[src/rtl/enc8b10b_tx_sched.sv]
// Transmit link scheduler: picks one 8B/10B symbol per cycle (sync commas, idles, SOF,
// payload, filler, EOF, abort) and drives the encoder's kd/data_in/rd_init from registers.
module enc8b10b_tx_sched #(
  parameter int unsigned SYNC_LEN = 16,
  parameter int unsigned IFG_MIN  = 2,
  parameter int unsigned MAX_LEN  = 256,
  parameter int unsigned LEN_W    = 9
) (
  input  logic        clk,
  input  logic        rst_n,
  input  logic        link_en,
  input  logic        s_valid,
  input  logic [7:0]  s_data,
  input  logic        s_last,
  output logic        s_ready,
  output logic        enc_kd,
  output logic [7:0]  enc_data,
  output logic        enc_rd_init,
  output logic        sym_valid,
  output logic        frame_done,
  output logic        trunc_err,
  output logic        abort_pulse,
  output logic [15:0] underrun_cnt
);

  localparam int unsigned SyncW = $clog2(SYNC_LEN) + 1;
  localparam int unsigned GapW  = $clog2(IFG_MIN + 1) + 1;

  localparam logic [2:0] StDisabled = 3'd0;
  localparam logic [2:0] StSync     = 3'd1;
  localparam logic [2:0] StIdle     = 3'd2;
  localparam logic [2:0] StSof      = 3'd3;
  localparam logic [2:0] StData     = 3'd4;
  localparam logic [2:0] StEof      = 3'd5;

  localparam logic [7:0] SymComma = 8'hBC;  // K28.5
  localparam logic [7:0] SymSof   = 8'hFB;  // K27.7
  localparam logic [7:0] SymEof   = 8'hFD;  // K29.7
  localparam logic [7:0] SymFill  = 8'h1C;  // K28.0
  localparam logic [7:0] SymAbort = 8'hFE;  // K30.7

  logic [2:0]       r_state, w_state_d;
  logic [SyncW-1:0] r_sync_cnt, w_sync_cnt_d;
  logic [GapW-1:0]  r_gap, w_gap_d, w_gap_inc;
  logic [LEN_W-1:0] r_byte_cnt, w_byte_cnt_d, w_byte_inc;
  logic             r_trunc, w_trunc_d;
  logic             r_kd, w_kd_d;
  logic [7:0]       r_data, w_data_d;
  logic             r_rd_init, w_rd_init_d;
  logic             r_sym_valid, w_sym_valid_d;
  logic             r_done, w_done_d;
  logic             r_trunc_err, w_trunc_err_d;
  logic             r_abort, w_abort_d;
  logic [15:0]      r_underrun, w_underrun_d;
  logic             w_len_hit;

  assign s_ready    = link_en && (r_state == StData);
  assign w_gap_inc  = (r_gap == GapW'(IFG_MIN)) ? r_gap : r_gap + 1'b1;
  assign w_byte_inc = r_byte_cnt + 1'b1;
  assign w_len_hit  = (w_byte_inc == LEN_W'(MAX_LEN));

  always_comb begin
    w_state_d     = r_state;
    w_sync_cnt_d  = r_sync_cnt;
    w_gap_d       = r_gap;
    w_byte_cnt_d  = r_byte_cnt;
    w_trunc_d     = r_trunc;
    w_kd_d        = 1'b1;
    w_data_d      = SymComma;
    w_rd_init_d   = 1'b0;
    w_sym_valid_d = 1'b1;
    w_done_d      = 1'b0;
    w_trunc_err_d = 1'b0;
    w_abort_d     = 1'b0;
    w_underrun_d  = r_underrun;

    if (!link_en) begin
      w_state_d    = StDisabled;
      w_sync_cnt_d = '0;
      w_trunc_d    = 1'b0;
      // An open frame is closed with an abort; everywhere else the link just goes quiet.
      if (r_state == StData || r_state == StSof) begin
        w_data_d  = SymAbort;
        w_abort_d = 1'b1;
        w_gap_d   = '0;
      end else begin
        w_rd_init_d   = 1'b1;
        w_sym_valid_d = 1'b0;
      end
    end else begin
      case (r_state)
        StDisabled: begin
          w_rd_init_d   = 1'b1;
          w_sym_valid_d = 1'b0;
          w_sync_cnt_d  = '0;
          w_state_d     = StSync;
        end
        StSync: begin
          w_rd_init_d = (r_sync_cnt == '0);
          if (r_sync_cnt == SyncW'(SYNC_LEN - 1)) begin
            w_sync_cnt_d = '0;
            w_state_d    = StIdle;
          end else begin
            w_sync_cnt_d = r_sync_cnt + 1'b1;
          end
        end
        StIdle: begin
          // The idle emitted now counts toward the gap, so exactly IFG_MIN commas precede SOF.
          if (s_valid && (w_gap_inc >= GapW'(IFG_MIN))) begin
            w_state_d = StSof;
          end else begin
            w_gap_d = w_gap_inc;
          end
        end
        StSof: begin
          w_data_d     = SymSof;
          w_byte_cnt_d = '0;
          w_state_d    = StData;
        end
        StData: begin
          if (s_valid) begin
            w_kd_d       = 1'b0;
            w_data_d     = s_data;
            w_byte_cnt_d = w_byte_inc;
            if (s_last || w_len_hit) begin
              w_trunc_d = !s_last;
              w_state_d = StEof;
            end
          end else begin
            w_data_d     = SymFill;
            w_underrun_d = (r_underrun == 16'hFFFF) ? r_underrun : r_underrun + 16'd1;
          end
        end
        StEof: begin
          w_data_d      = SymEof;
          w_done_d      = 1'b1;
          w_trunc_err_d = r_trunc;
          w_trunc_d     = 1'b0;
          w_gap_d       = '0;
          w_state_d     = StIdle;
        end
        default: begin
          w_rd_init_d   = 1'b1;
          w_sym_valid_d = 1'b0;
          w_state_d     = StDisabled;
        end
      endcase
    end
  end

  always_ff @(posedge clk or negedge rst_n) begin
    if (!rst_n) begin
      r_state     <= StSync;
      r_sync_cnt  <= '0;
      r_gap       <= '0;
      r_byte_cnt  <= '0;
      r_trunc     <= 1'b0;
      r_kd        <= 1'b1;
      r_data      <= SymComma;
      r_rd_init   <= 1'b1;
      r_sym_valid <= 1'b0;
      r_done      <= 1'b0;
      r_trunc_err <= 1'b0;
      r_abort     <= 1'b0;
      r_underrun  <= '0;
    end else begin
      r_state     <= w_state_d;
      r_sync_cnt  <= w_sync_cnt_d;
      r_gap       <= w_gap_d;
      r_byte_cnt  <= w_byte_cnt_d;
      r_trunc     <= w_trunc_d;
      r_kd        <= w_kd_d;
      r_data      <= w_data_d;
      r_rd_init   <= w_rd_init_d;
      r_sym_valid <= w_sym_valid_d;
      r_done      <= w_done_d;
      r_trunc_err <= w_trunc_err_d;
      r_abort     <= w_abort_d;
      r_underrun  <= w_underrun_d;
    end
  end

  assign enc_kd       = r_kd;
  assign enc_data     = r_data;
  assign enc_rd_init  = r_rd_init;
  assign sym_valid    = r_sym_valid;
  assign frame_done   = r_done;
  assign trunc_err    = r_trunc_err;
  assign abort_pulse  = r_abort;
  assign underrun_cnt = r_underrun;

endmodule

[config.mk]
export PLATFORM = ihp-sg13g2
export DESIGN_NAME = enc8b10b_tx_sched
export DESIGN_NICKNAME = d
export VERILOG_FILES = /design/src/rtl/enc8b10b_tx_sched.sv
export SDC_FILE = /design/constraint.sdc
export NUM_CORES = 1
export LEC_CHECK = 0
export ABC_AREA = 1
export BUFFER_PORTS_ARGS = -buffer_cell sg13g2_buf_2
export CAP_MARGIN = 20
export CORE_MARGIN = 35
export CORE_UTILIZATION = 50
export CTS_BUF_LIST = sg13g2_buf_8
export DETAILED_ROUTE_END_ITERATION = 7
export GPL_ROUTABILITY_DRIVEN = 0
export HOLD_SLACK_MARGIN = 0.12
export PLACE_DENSITY = 0.8
export SYNTH_ARGS = -nofsm -noshare
export SYNTH_HDL_FRONTEND = slang
export SYNTH_SLANG_ARGS = --single-unit
[constraint.sdc]
create_clock -name clk -period 4.7 [get_ports clk]
set_input_delay 0.47 -clock clk [delete_from_list [all_inputs] [get_ports clk]]
set_output_delay 0.47 -clock clk [all_outputs]
set_load 0.02 [all_outputs]
==> out/metrics.cfg, run 1 <==
[run_status]
outcome = finished, final reports clean

[global_routing]
grt_pass1_vias = 2009
overflow = 0
grt_max_degree = 9
grt_pass1_wl_mm = 12.5
metal3_usage_pct = 7.07
use_metal4_pct = 0.0166
antenna_found_initial = 0
use_metal2_pct = 9.80
grt_usage_pct = 4.15
grt-busiest-layer = Metal2

[clocking]
cts-root-buf = buf_8
postCtsSetupBuffers = 0
cts_hold_buf = 0
clkLatencyLatePin_ns = 0.17
clock_sinks = 51
clock_path_buffers = 2
cts_made_buffers = 9
clk_pin_slew_worst_paths_ns = 0.03
htree_levels = 3
post_cts_resized = 0
tritoncts = built

[die]
core_area_sq_um = 8620
start_util_pct = 52.7
io_pins = 44
dieArea_sq_um = 27300
tap_cells = 0
die_h_microns = 165
rows = 24
die_w_microns = 165

[setup_path]
crit_chain = nand2_2 -> nor3_2 -> nand4_1 -> nor3_2 -> nand3_1 -> nor3_2 -> nand3_1 -> nand2_2 -> buf_1 -> nand2_1 -> nand2_1
crit_path_end_kind = flip-flop
crit_path_max_fanout = 8
crit_type = flip-flop to flip-flop
crit_path_frequent_cell = nor3_2
cpPeakStageDelay_ns = 0.24
worst_ep_required_time_ns = 4.76
worst_ep_arrival_time_ns = 2.17
start_kind = flip-flop
critical-path-top-delay-family = simple AND/OR/NAND/NOR gates
worst-path-buf-inv = 1
ff2ff_setup_slack_ns = 2.59
cp_slowest_cell = dfrbpq_1

[route]
firstDrtPassIters = 4
ant_nets = 0
drc = 0
routedWlPerCell_microns = 22.8
vias = 2014
drt_iter0_drc = 100
wl_mm = 8.21
vias_per_cell = 5.59

[timing]
period_needed_ns = 2.11
drv_fanout = 0
fin_worst_skew_ns = 0.00434
report.final.slew_viol_count = 0
finalHoldViolations = 0
slew_headroom_pct = 86.8
tns_ns = 0
finalSetupViolations = 0
rsz0062_at_grt = no
worst_slew_pin_slew_ns = 0.331
finalCritPeriodShare_pct = 44.9
fmax_mhz = 474

[yosys]
yosysWarnings = 1
synth_top_flop_cell = dfrbpq_1
synth.most_common_cell = inv_1
synth.cells.most_frequent = inv_1, dfrbpq_1, nand2_1
ys_seq_area_share_pct = 54.9
yosysTopAreaCell = dfrbpq_1
synthTopCellsByArea = dfrbpq_1, inv_1, nand2_1
synth_top_area_share_pct = 54.9
syn_area_per_cell_sq_um = 15.5
synthCells = 294
synth-seq-cells = 51
synth.distinct_cells = 22
synth_area_sq_um = 4550
synth_fp_nets = 307

[worst_hold_path]
hold_path_class = flip-flop to flip-flop

[place]
place_hpwl_mm = 6.75
port_buffers = 43

[pwr]
power_density_nw_per_um2 = 218
total_power_w = 0.00113
p_leak_nw = 236
peakVddDrop_v = 0.00118

[cells_and_area]
area_growth_pct = 14.6
final_nets = 370
drive_gt1_share_pct = 21.7
n_antenna_cell = 0
nFillCells = 477

[flow_run]
maxCapViolCount = 0

flip-flops by register name, summed over array words and instances (netlist names), 3 cells and up:
register / flops
enc_data: 8
r_gap: 3
underrun_cnt: 16
r_sync_cnt: 5
r_state: 3
r_byte_cnt: 9
tightest hold or removal path: stages, from the launching register on:
cell,delay [ns]
dfrbpq_1,0.17
a21oi_1,0.05
nor2_1,0.03
cell usage in the layout, fill, tap and decap left out:
cell,count
and2_1,1
nor2_2,1
a21o_1,2
xor2_1,3
inv_1,58
nand2_2,22
buf_2,43
nor2b_1,6
nand2_1,33
buf_1,13
nor2_1,29
dfrbpq_1,51
a21oi_1,17
o21ai_1,22
a22oi_1,1
nand4_1,5
nor3_1,9
xnor2_1,5
nand3_1,25
nor3_2,3
nand2b_1,2
buf_8,9
cell families (layout without fill, tap and decap cells):
group | Yosys count | after routing | share of synthesized area (%)
AOI/OAI and AO/OA | 42 | 42 | 8.58
buffers and inverters | 57 | 123 | 7.66
DFF | 51 | 51 | 54.9
and+or+nand+nor | 136 | 136 | 26.3
xor gates and xnor gates | 8 | 8 | 2.55
per-layer routing:
metal | up-vias | routed length [microns]
Metal3 | 41 | 3720
Metal4 | 0 | 171
Metal2 | 865 | 4320
Metal1 | 1108 | -
Metal5 | - | 0
path summary, 6_finish.rpt:
check                                 from               to  cells past startpoint
max                        underrun_cnt[0]  underrun_cnt[2]                     11
max in group asynchronous            rst_n         r_gap[2]                      4
min reg2reg                  r_byte_cnt[5]    r_byte_cnt[5]                      2
max reg2reg                underrun_cnt[0]  underrun_cnt[2]                     11
min                          r_byte_cnt[5]    r_byte_cnt[5]                      2
min in group asynchronous            rst_n    r_byte_cnt[4]                      1
metrics by stage:
step	util [%]	cells	hold slack [ns]	area, sq um	setup slack [ns]
2_1_floorplan	-	294	0.258	4550	3.02
3_3_place_gp	57.7	346	0.270	4970	2.73
3_5_place_dp	57.7	346	0.281	4970	2.58
4_1_cts	60.4	360	0.291	5210	2.57
5_1_grt	60.4	360	0.302	5210	2.38
6_report	60.4	360	0.286	5210	2.59
final cells by class:
class,instances,area (sq um),share of cell area [%]
multi-input combinational,186,1700,32.6
inverter,53,288,5.54
timing repair buffer,56,484,9.30
sequential,51,2500,47.9
clock inverter,5,27.2,0.522
clock buffer,9,212,4.07
report_power, final:
group	internal, W	switching (W)	total (W)
registers	0.000698	0.0000309	0.000729
clock network	0.000144	0.000100	0.000245
logic	0.0000599	0.000101	0.000161
No activity file was read; power rests on OpenSTA's default activity.
==> run 2, diff against run 1 <==
clock period = 2.18 ns   (was 4.7 ns; I/O delays follow)
==> out/metrics.cfg, run 2 (synthesized netlist as in run 1, its figures left out) <==
[run_status]
outcome = finished, final reports clean

[die]
core_area_sq_um = 8620  ; unchanged
io_pins = 44  ; unchanged
die_w_microns = 165  ; unchanged
rows = 24  ; unchanged
die_h_microns = 165  ; unchanged
tap_cells = 0  ; unchanged
dieArea_sq_um = 27300  ; unchanged
start_util_pct = 52.7  ; unchanged

[pwr]
power_density_nw_per_um2 = 470  ; +120%
p_leak_nw = 237  ; +0.46%
peakVddDrop_v = 0.00384  ; +230%

[timing]
finalSetupViolations = 0  ; unchanged
fmax_mhz = 508  ; +7.1%
period_needed_ns = 1.97  ; -0.140 ns
report.final.slew_viol_count = 0  ; unchanged
rsz0062_at_grt = no
drv_fanout = 0  ; unchanged
fin_worst_skew_ns = 0.00175  ; -0.00259 ns
finalHoldViolations = 0  ; unchanged
worst_slew_pin_slew_ns = 0.331  ; +0.0000503 ns
finalCritPeriodShare_pct = 90.4  ; +45 points
tns_ns = 0  ; unchanged
slew_headroom_pct = 86.8  ; about the same

[clocking]
clk_pin_slew_worst_paths_ns = 0.03  ; about the same
clkLatencyLatePin_ns = 0.17  ; about the same
cts-root-buf = buf_8
htree_levels = 3  ; unchanged
clock_sinks = 51  ; unchanged
tritoncts = built
cts_hold_buf = 0  ; unchanged
post_cts_resized = 0  ; unchanged
postCtsSetupBuffers = 0  ; unchanged
clock_path_buffers = 2  ; unchanged
cts_made_buffers = 9  ; unchanged

[setup_path]
start_kind = flip-flop
crit_path_max_fanout = 8  ; unchanged
worst_ep_arrival_time_ns = 2.03  ; -0.14 ns
worst_ep_required_time_ns = 2.24  ; -2.52 ns
crit_type = flip-flop to flip-flop
crit_path_end_kind = flip-flop

[global_routing]
antenna_found_initial = 0  ; unchanged
grt_pass1_vias = 2024  ; +0.75%
grt_pass1_wl_mm = 12.7  ; +1.7%
grt_max_degree = 9  ; unchanged
overflow = 0  ; unchanged
grt_usage_pct = 4.18  ; +0.026 points

[route]
vias = 1979  ; -1.7%
wl_metal2_mm = 4.42  ; +2.4%
drc = 0  ; unchanged
routedWlPerCell_microns = 23.0  ; +0.84%
wl_metal3_mm = 3.74  ; +0.51%
top_layer = Metal4
wl_mm = 8.30  ; +1.1%
ant_nets = 0  ; unchanged
wl_metal4_microns = 142  ; -17%
drt_iter0_drc = 117  ; +17%
firstDrtPassIters = 4  ; unchanged
vias_per_cell = 5.48  ; -2.0%

[cells_and_area]
largest_reg_flops = 16  ; unchanged
n_antenna_cell = 0  ; unchanged
final_cell_mix = inv_1, dfrbpq_1, buf_2
design_area_sq_um = 5220  ; +0.24%
area_growth_pct = 14.9
drive_gt1_share_pct = 22.4  ; +0.77 points
final_common_cell = inv_1
final_nets = 371  ; +0.27%

[place]
port_buffers = 43  ; unchanged
place_hpwl_mm = 6.70  ; -0.63%
placed_area_sq_um = 4980  ; +0.26%

[worst_hold_path]
hold_path_class = input port to flip-flop

[flow_run]
maxCapViolCount = 0  ; unchanged

## run 2: layout make-up
cell class	count	area, sq um
clock buffer	9	212
sequential	51	2500
fill	468	3400
timing repair buffer	57	497
clock inverter	5	27.2
multi-input combinational	186	1700
inverter	53	288
## run 2: final timing paths
| path | cells after the start | start | slack [ns] | end |
|---|---|---|---|---|
| hold / removal | 2 | s_data[4] | 0.16 | enc_data[4] |
| setup / recovery | 11 | underrun_cnt[0] | 0.21 | underrun_cnt[0] |
| hold reg to reg | 2 | r_byte_cnt[5] | 0.28 | r_byte_cnt[5] |
| max in group asynchronous | 4 | rst_n | 1.29 | underrun_cnt[1] |
| min in group asynchronous | 1 | rst_n | 0.27 | r_byte_cnt[2] |
| setup reg to reg | 11 | underrun_cnt[0] | 0.21 | underrun_cnt[0] |
## run 2: critical path, stage by stage, from the launching register on
cell	delay [ns]
dfrbpq_1	0.24
nand2_2	0.10
nor3_2	0.17
nand4_1	0.24
nor3_2	0.18
nand3_1	0.23
nor3_2	0.15
nand3_1	0.15
nand2_2	0.12
buf_2	0.17
nand2_1	0.07
nand2_1	0.04
## run 2: routing by layer
layer | track usage, % | vias up
Metal5 | 0 | -
Metal4 | 0 | 0
Metal3 | 6.86 | 23
Metal2 | 10.2 | 853
Metal1 | - | 1103
## run 2: through the flow
step | setup WS (ns) | util [%] | std cells | power, W | hold WS, ns
2_1_floorplan | 0.504 | - | 294 | 0.00180 | 0.258
3_3_place_gp | 0.349 | 57.8 | 347 | 0.00192 | 0.273
3_5_place_dp | 0.226 | 57.8 | 347 | 0.00193 | 0.276
4_1_cts | 0.208 | 60.6 | 361 | 0.00248 | 0.144
5_1_grt | 0.0143 | 60.6 | 361 | 0.00256 | 0.145
6_report | 0.210 | 60.6 | 361 | 0.00246 | 0.157
## run 2: where the power goes
part | internal (W) | switching (W)
combinational | 0.000130 | 0.000217
sequential | 0.00150 | 0.0000671
clock | 0.000311 | 0.000227
total | 0.00195 | 0.000512
